**src/rtl/serial_add_sub.sv**
```systemverilog
// Bit-serial add/subtract: one full-adder cell reused LSB first, WIDTH+1 cycles from start to done pulse.
// No backpressure: start is taken only in IDLE; one operation per WIDTH+2 cycles.
module serial_add_sub #(
  parameter int WIDTH = 8
) (
  input  logic             clk,
  input  logic             rst,
  input  logic             start,
  input  logic             mode,
  input  logic [WIDTH-1:0] a,
  input  logic [WIDTH-1:0] b,
  output logic             busy,
  output logic             done,
  output logic [WIDTH-1:0] result,
  output logic             cout,
  output logic             ovf
);

  localparam int CW = (WIDTH > 2) ? $clog2(WIDTH) : 1;

  typedef enum logic [1:0] {
    ST_IDLE = 2'd0,
    ST_RUN  = 2'd1,
    ST_DONE = 2'd2
  } state_t;

  state_t           state, state_nxt;
  logic             load, step, finish;

  logic [WIDTH-1:0] a_sr, b_sr, sum_sr;
  logic [CW-1:0]    bit_cnt;
  logic             carry, mode_q, a_msb, b_msb;

  logic             x, y, s, carry_nxt, last_bit;
  logic [WIDTH-1:0] sum_sr_nxt;

  always_ff @(posedge clk or posedge rst) begin
    if (rst) begin
      state <= ST_IDLE;
    end else begin
      state <= state_nxt;
    end
  end

  always_comb begin
    state_nxt = state;
    load      = 1'b0;
    step      = 1'b0;
    finish    = 1'b0;
    case (state)
      ST_IDLE: begin
        if (start) begin
          load      = 1'b1;
          state_nxt = ST_RUN;
        end
      end
      ST_RUN: begin
        step = 1'b1;
        if (last_bit) begin
          finish    = 1'b1;
          state_nxt = ST_DONE;
        end
      end
      ST_DONE: begin
        state_nxt = ST_IDLE;
      end
      default: begin
        state_nxt = ST_IDLE;
      end
    endcase
  end

  // The single shared cell: subtract differs only in the borrow term.
  always_comb begin
    x          = a_sr[0];
    y          = b_sr[0];
    s          = x ^ y ^ carry;
    carry_nxt  = mode_q ? ((~x & y) | (~(x ^ y) & carry))
                        : ((x & y) | (carry & (x ^ y)));
    sum_sr_nxt = {s, sum_sr[WIDTH-1:1]};
    last_bit   = (bit_cnt == CW'(WIDTH - 1));
  end

  always_ff @(posedge clk or posedge rst) begin
    if (rst) begin
      a_sr    <= '0;
      b_sr    <= '0;
      sum_sr  <= '0;
      bit_cnt <= '0;
      carry   <= 1'b0;
      mode_q  <= 1'b0;
      a_msb   <= 1'b0;
      b_msb   <= 1'b0;
    end else if (load) begin
      a_sr    <= a;
      b_sr    <= b;
      sum_sr  <= '0;
      bit_cnt <= '0;
      carry   <= 1'b0;
      mode_q  <= mode;
      a_msb   <= a[WIDTH-1];
      b_msb   <= b[WIDTH-1];
    end else if (step) begin
      a_sr    <= a_sr >> 1;
      b_sr    <= b_sr >> 1;
      sum_sr  <= sum_sr_nxt;
      bit_cnt <= bit_cnt + CW'(1);
      carry   <= carry_nxt;
    end
  end

  // Visible outputs only move on the final bit, so the previous result holds during RUN.
  always_ff @(posedge clk or posedge rst) begin
    if (rst) begin
      result <= '0;
      cout   <= 1'b0;
      ovf    <= 1'b0;
      busy   <= 1'b0;
      done   <= 1'b0;
    end else begin
      busy <= (state_nxt == ST_RUN);
      done <= (state_nxt == ST_DONE);
      if (finish) begin
        result <= sum_sr_nxt;
        cout   <= carry_nxt;
        ovf    <= (mode_q ? (a_msb != b_msb) : (a_msb == b_msb)) && (s != a_msb);
      end
    end
  end

endmodule

```
**config.mk**
```make
export PLATFORM = ihp-sg13g2
export DESIGN_NAME = serial_add_sub
export DESIGN_NICKNAME = d
export VERILOG_FILES = /design/src/rtl/serial_add_sub.sv
export SDC_FILE = /design/constraint.sdc
export NUM_CORES = 1
export LEC_CHECK = 0
export BUFFER_PORTS_ARGS = -buffer_cell sg13g2_buf_2
export CORE_MARGIN = 30
export CORE_UTILIZATION = 55
export CTS_CLUSTER_SIZE = 4
export DETAILED_ROUTE_END_ITERATION = 12
export PLACE_DENSITY_LB_ADDON = 0.15
export SYNTH_ARGS = -nofsm -noshare
export SYNTH_HDL_FRONTEND = slang
export SYNTH_SLANG_ARGS = --single-unit
export TNS_END_PERCENT = 50
```
**constraint.sdc**
```tcl
create_clock -name clk -period 1.4 [get_ports clk]
set_clock_uncertainty 0.15 [all_clocks]
set_input_delay 0.14 -clock clk [delete_from_list [all_inputs] [get_ports clk]]
set_output_delay 0.14 -clock clk [all_outputs]
set_load 0.05 [all_outputs]
```
==> results.cfg, run 1 <==
[layout]
fillers = 295
finalNonFillerCells = 235
final_nets = 251
area_delta_synth_final_pct = 15.7
final_cell_mix = 42 x dfrbpq_1, 33 x buf_2, 25 x a22oi_1, 21 x buf_1, 20 x inv_1
fin_area_sq_mm = 0.00396
drive_above_1_share_pct = 18.7
multi_input_area_sq_mm = 0.00116
final_common_cell = dfrbpq_1
seq_area_sq_mm = 0.00206
diodes = 0
finalCoreUtilization_pct = 67.0

[place]
place_area_sq_mm = 0.00375
gp_congestion = 0.498
placed_cells = 217
pre_cts_slack_ps = 191
hpwlAfterDp_um = 4810
numPortBuffers = 31

[synthesis]
ys_types = 21
post-synth-top-area-cell = dfrbpq_1
synth_area_leaders = dfrbpq_1 60%, mux2_1 8.5%, a22oi_1 7.9%
ys_ff_latch = 42
syn_inst = 175
synth_top_area_share_pct = 60.1
synthFlopType = dfrbpq_1
synth_nets = 195
yosys_warnings = 1
syn-cell-area_sq_mm = 0.00342
synth_seq_area_share_pct = 60.1
syn_area_per_cell_sq_um = 19.6

[die]
io_pins = 32
start_util_pct = 57.9
fp.dieArea_sq_mm = 0.0193
die_w_um = 139
coreArea_sq_mm = 0.00591
nWellTaps = 0
die_y_um = 139
rows = 20

[routing]
vias = 1401
routed_wl_um = 6020
drt_iter0_drc = 48
drtAntennaViolNets = 0
dr.pass1.iters = 4
vias_per_cell = 5.96
drc_errors = 0
wire_per_inst_um = 25.6

[timing]
whs_ps = 42.5
clock.fmax_mhz = 817
drv_fanout = 0
rsz0062_at_grt = no
worst_pin_slew_ps = 340
finalSetupViolations = 0
finalSetupTns_ps = 0
slew_viol_final = 0
timing.final.crit_period_ps = 1220
final_hold_viol_count = 0
min_period_over_period_pct = 87.4
maxSlewHeadroom_pct = 86.4
setup_ws_ps = 176

[grt]
grt_usage_pct = 4.39
overflow = 0
grt_antenna_before_repair = 0
grt_max_degree = 9
grt_pass1_vias = 1515
grt_pass1_wl_um = 9630

[cts]
cts_buffer_depth = 2
clk_latency_ps = 220
cts_tree = done
htree_levels = 3
postCtsSetupRepairBufs = 0
cts-root-buf = buf_4
cts.clk_slew.worst_paths_ps = 50
cts_sinks = 42
cts_inserted_buffers = 9

[worst_hold_path]
min-delay-start = a[4]
holdCritPathClass = in2reg
min_to = a_sr[4]
min_path_cells = 4

[critical_path]
worst_setup_path_end_kind = flip-flop
worstPathArrival_ps = 1180
start_kind = flip-flop
regToRegEndpoint = result[4]
crit-reg2reg-launch = busy
reg2regPathDepth = 4
cp.required_ps = 1350
crit_type = reg2reg
cp_max_fo = 7
reg2reg_setup_slack_ps = 180

[pwr]
power.density_mw_per_mm2 = 1070
leakagePower_nw = 142
irDropWorstVdd_mv = 5.36
power_mw = 4.22

[outcome]
outcome = finished, final reports clean

[run]
maxCapViolCount = 0
where the power goes:
group          switching (mW)  internal, mW  total, mW
Sequential              0.224          2.30       2.52
Combinational           0.672         0.515       1.19
Clock                   0.266         0.249      0.515
Total                    1.16          3.06       4.22
flip-flops by register name, summed over array words and instances (netlist names):
name	count
bit_cnt	3
mode_q	1
a_sr	8
ovf	1
b_sr	8
result	8
sum_sr	7
done	1
b_msb	1
a_msb	1
cout	1
carry	1
busy	1
cells in the mapped netlist, types with 2 or more instances:
master    count
dfrbpq_1     42
buf_1         7
mux2_1       16
a22oi_1      25
nand2_1      16
nor2b_1      15
nor2_1        5
inv_1        14
xnor2_1       2
o21ai_1      16
a21oi_1       3
xor2_1        2
buf_8         2
buf_2         3
critical path, cell delays in order, from the launching register on:
cell,delay [ps]
dfrbpq_1,240
nor2b_2,140
and4_2,240
buf_2,160
mux2_1,180
worst max-delay path by stage:
stage | from | endpoint | slack, ps | cells past startpoint
finish | busy | result[4] | 180 | 4
global placement | busy | result[6] | 230 | 4
global route | busy | a_sr[5] | 100 | 6
floorplan | busy | cout | 20 | 5
detailed placement | busy | result[4] | 190 | 4
CTS | busy | result[4] | 180 | 4
timing repair:
item                      CTS  global route
hold buffers                3             0
resized for setup           0             0
hold endpoints to repair    5             0
cells by family (layout without fill, tap and decap cells):
family | after synthesis | after routing | synth area share, %
AOI/OAI and AO/OA | 45 | 45 | 13.3
xor gates and xnor gates | 4 | 4 | 1.70
buffers and inverters | 26 | 86 | 5.88
DFF | 42 | 42 | 60.1
muxes | 16 | 16 | 8.48
and+or+nand+nor | 42 | 42 | 10.5
cell type report:
cell class	count	share of cell area (%)
clock buffer	9	3.30
clock inverter	6	0.824
inverter	14	1.92
multi-input combinational	107	29.4
sequential	42	51.9
timing repair buffer	57	12.6
routing by layer:
layer	share of wire [%]	routed length [um]	GRT usage [%]
Metal4	0.75	45	0
Metal5	0	0	0
Metal2	54	3250	10.9
Metal3	45	2730	7.09
(Power assumes the default switching activity.)
==> inputs of run 2 (changes only) <==
Settings changed: CORE_UTILIZATION 55 to 49.
==> run 2 against run 1 <==
Critical path depth stayed put. Worst hold slack worse by 9.0 ps. Count of clock-buffer cells in the layout unchanged. Global-route usage is 0.25 points lower. Largest cell class unchanged.
==> results.cfg, run 2 (same netlist as run 1, synthesis figures left out) <==
[routing]
vias = 1351
wl_metal3_um = 2650
routed_wl_um = 5970
dr.pass1.iters = 4
dr_wl_metal4_um = 42
drt_iter0_drc = 86
drtAntennaViolNets = 0
wl_metal2_um = 3270
drc_errors = 0
wire_per_inst_um = 25.6
vias_per_cell = 5.80

[pwr]
leakagePower_nw = 202
power.density_mw_per_mm2 = 1070
p_sw_mw = 1.16
power.internal_mw = 3.07
irDropWorstVdd_mv = 13.2
p_comb_share_pct = 28.0
pwr-share-clk_pct = 12.3
sw_frac_of_total_pct = 27.4
power_mw = 4.23
seq_power_share_pct = 59.7

[timing]
slew_viol_final = 0
rsz0062_at_grt = no
drv_fanout = 0
finalSetupViolations = 0
maxSlewHeadroom_pct = 84.8
whs_ps = 33.6
final_hold_viol_count = 0
worst_pin_slew_ps = 380
finalSetupTns_ps = 0
timing.final.crit_period_ps = 1250
min_period_over_period_pct = 89.1
clock.fmax_mhz = 801

[worst_hold_path]
holdCritPathClass = in2reg

[critical_path]
worstPathArrival_ps = 1210
cp_max_fo = 8
worst_setup_path_end_kind = flip-flop
cp.required_ps = 1360
start_kind = flip-flop
crit_type = reg2reg

[layout]
fillers = 387
top_regs = a_sr x8, b_sr x8, result x8
drive_above_1_share_pct = 19.3
fin_area_sq_mm = 0.00396
seq_area_sq_mm = 0.00206
final_common_cell = dfrbpq_1
diodes = 0
final_nets = 249
multi_input_area_sq_mm = 0.00116
final_cell_mix = 42 x dfrbpq_1, 33 x buf_2, 25 x a22oi_1, 20 x inv_1, 18 x buf_1
area_delta_synth_final_pct = 15.8

[grt]
grt_usage_pct = 4.14
grt_max_degree = 9
overflow = 0
grt_antenna_before_repair = 0
grt_pass1_vias = 1471
grt_pass1_wl_um = 9170

[die]
die_w_um = 144
io_pins = 32
die_y_um = 144
start_util_pct = 49.6
fp.dieArea_sq_mm = 0.0206
nWellTaps = 0
rows = 22
coreArea_sq_mm = 0.00691

[outcome]
outcome = finished, final reports clean

[place]
gp_congestion = 0.507
numPortBuffers = 31
hpwlAfterDp_um = 4580
place_area_sq_mm = 0.00375

[cts]
htree_levels = 3
cts_tree = done
cts_inserted_buffers = 9
cts_buffer_depth = 2
clk_latency_ps = 220
cts.clk_slew.worst_paths_ps = 40
cts-root-buf = buf_4
postCtsSetupRepairBufs = 0
cts_sinks = 42

[run]
maxCapViolCount = 0
-- run 2: routing by layer --
layer	track usage (%)	part of all wire [%]	vias up
Metal1	-	-	749
Metal2	10.4	55	592
Metal3	6.59	44	10
Metal4	0	0.70	0
Metal5	0	0	-
-- run 2: timing repair --
item	in CTS	in global routing
resized for setup	0	0
endpoints found under the hold margin	5	0
hold buffers	3	0
-- run 2: worst paths after layout --
path / startpoint / cells past startpoint / to / slack (ps)
max: busy / 4 / sum_sr[5] / 150
min reg2reg: a_sr[2] / 2 / a_sr[2] / 140
max in group asynchronous: rst / 4 / b_sr[6] / 720
min in group asynchronous: rst / 2 / result[7] / 60
max reg2reg: busy / 4 / sum_sr[5] / 150
min: b[1] / 4 / b_sr[1] / 30
-- run 2: power groups by stage --
stage | clock [mW] | combinational, mW | sequential (mW)
after floorplan | 0 | 0.727 | 2.70
after global placement | 0 | 1.17 | 2.54
after detailed placement | 0 | 1.19 | 2.55
after CTS | 0.537 | 1.20 | 2.53
after global routing | 0.576 | 1.29 | 2.57
final | 0.522 | 1.18 | 2.52
-- run 2: area by class of cell --
class / instances / share of cell area, %
Clock buffer: 9 / 3.30
Inverter: 14 / 1.92
Clock inverter: 6 / 0.824
Timing Repair Buffer: 55 / 12.7
Sequential cell: 42 / 51.9
Multi-Input combinational cell: 107 / 29.4
-- run 2: critical path: stages, from the launching register on --
cell	delay, ps
dfrbpq_1	230
o21ai_1	340
buf_1	250
a22oi_1	110
inv_1	50
-- run 2: through the flow --
| step | std cells | util (%) | setup WS (ps) |
|---|---|---|---|
| 2_1_floorplan | 175 | - | 17.6 |
| 3_3_place_gp | 215 | 54.3 | 207 |
| 3_5_place_dp | 215 | 54.3 | 162 |
| 4_1_cts | 233 | 57.4 | 146 |
| 5_1_grt | 233 | 57.4 | 54.7 |
| 6_report | 233 | 57.4 | 152 |
==> inputs of run 3 (changes only) <==
Settings changed: ABC_AREA set to 1.
==> run 3 against run 2 <==
Area after synthesis shrank 5.0%. Critical path depth unchanged. Synthesized cell count up 1.7%. Die area decreased by 2.9%. Via count up 2.4%. Setup slack improved by 76 ps. Combinational power grew 11%. Worst hold slack improved by 29 ps.
==> results.cfg, run 3 <==
[synthesis]
synthFlopType = dfrbpq_1
synth.most_common_cell = dfrbpq_1
synth_area_leaders = dfrbpq_1 63%, a221oi_1 6.2%, nand2_1 5.8%
post-synth-top-area-cell = dfrbpq_1
synth_common_cells = 42 x dfrbpq_1, 32 x inv_1, 26 x nand2_1
syn_inst = 178
ys_types = 21
ys_ff_latch = 42
syn-cell-area_sq_mm = 0.00325
synth_seq_area_share_pct = 63.2
synth_nets = 198
yosys_warnings = 1
syn_area_per_cell_sq_um = 18.3
synth_top_area_share_pct = 63.2

[die]
start_util_pct = 50.5
rows = 21
fp.dieArea_sq_mm = 0.0200
io_pins = 32
die_w_um = 141
coreArea_sq_mm = 0.00644
nWellTaps = 0
die_y_um = 141

[layout]
final_common_cell = dfrbpq_1
final_cell_mix = 42 x dfrbpq_1, 38 x inv_1, 32 x buf_2, 26 x nand2_1, 20 x o21ai_1
final_nets = 271
fillers = 342
diodes = 0
top_regs = a_sr x8, b_sr x8, result x8
area_delta_synth_final_pct = 24.9
drive_above_1_share_pct = 18.8

[routing]
drtAntennaViolNets = 0
vias = 1384
drc_errors = 0
drt_iter0_drc = 77
dr.pass1.iters = 4
routed_wl_um = 5790
wire_per_inst_um = 22.7
vias_per_cell = 5.43

[grt]
grt_max_degree = 9
grt_usage_pct = 4.12
grt_pass1_vias = 1434
grt_antenna_before_repair = 0
overflow = 0
grt_pass1_wl_um = 9160

[critical_path]
worst_setup_path_end_kind = flip-flop
cp_common_cell = buf_1
start_kind = flip-flop
cp.required_ps = 1340
cp_max_fo = 8
slowest_delay_ps = 210
worstPathArrival_ps = 1110
crit_family = buffers and inverters
worst-path-buf-inv = 2
path_cells = o21ai_1, buf_1, buf_1, a221oi_1
crit_type = reg2reg
cp_slowest_cell = buf_1

[cts]
htree_levels = 3
clk_latency_ps = 230
cts_inserted_buffers = 9
cts-root-buf = buf_4
postCtsSetupRepairBufs = 0
cts_buffer_depth = 2
cts.clk_slew.worst_paths_ps = 50
cts_sinks = 42
cts_tree = done

[timing]
final_hold_viol_count = 0
finalSetupViolations = 0
slew_viol_final = 0
finalSetupTns_ps = 0
maxSlewHeadroom_pct = 90.6
timing.final.crit_period_ps = 1170
min_period_over_period_pct = 83.7
drv_fanout = 0
worst_pin_slew_ps = 235
clock.fmax_mhz = 853
rsz0062_at_grt = no

[pwr]
power_mw = 4.34
leakagePower_nw = 171
power.density_mw_per_mm2 = 1070
irDropWorstVdd_mv = 10.7

[place]
gp_congestion = 0.477
hpwlAfterDp_um = 4510
numPortBuffers = 31

[worst_hold_path]
holdCritPathClass = in2reg

[outcome]
outcome = finished, final reports clean

[run]
maxCapViolCount = 0
## run 3: report_power, final
group	switching (mW)	total (mW)	internal, mW
clock	0.264	0.512	0.249
sequential	0.148	2.52	2.38
combinational	0.828	1.31	0.479
total	1.24	4.34	3.10
## run 3: path summary, 6_finish.rpt
path / start / to / slack [ps] / cells after the start
setup reg to reg: busy / a_sr[4] / 230 / 4
hold reg to reg: sum_sr[2] / sum_sr[2] / 140 / 2
hold / removal: start / sum_sr[6] / 60 / 4
max in group asynchronous: rst / busy / 680 / 3
setup / recovery: busy / a_sr[4] / 230 / 4
min in group asynchronous: rst / b_sr[5] / 120 / 2
## run 3: metrics by stage
stage	worst slack [ps]	area, sq um	hold slack [ps]	cells	util (%)
detailed placement	247	3620	132	223	56.2
global placement	293	3620	130	223	56.2
floorplan	170	3250	102	178	-
finish	228	4060	62.7	255	63.1
global route	147	4060	59.4	255	63.1
CTS	230	4060	56.4	255	63.1
## run 3: layout make-up
cell class,instances,area [sq um],area share [%]
flip-flops and latches,42,2060,50.6
multi-input cells,96,927,22.8
clock buffers,9,131,3.22
repair buffers,68,722,17.8
clock inverters,6,32.7,0.804
inverters,34,192,4.73
## run 3: metal layers
metal / share of wire, % / up-vias / GRT usage (%) / wire length (um)
Metal1: - / 764 / - / -
Metal2: 58 / 605 / 10.8 / 3350
Metal3: 41 / 15 / 6.21 / 2400
Metal4: 0.71 / 0 / 0 / 41
Metal5: 0 / - / 0 / 0
## run 3: timing repair
action	4_1_cts	5_1_grt
resized for setup	0	0
hold buffers	17	0
hold endpoints to repair	19	0
## run 3: tightest hold or removal path: stages
cell and delay, ps:
buf_2 60, o21ai_1 100, inv_4 60, o21ai_1 50
## run 3: logic make-up (layout without fill, tap and decap cells)
group,after synthesis,after routing,share of synthesized area [%]
AOI/OAI and AO/OA,37,37,12.7
xor gates and xnor gates,2,2,0.892
buffers and inverters,40,117,8.25
DFF,42,42,63.2
muxes,4,4,2.23
and+or+nand+nor,53,53,12.7
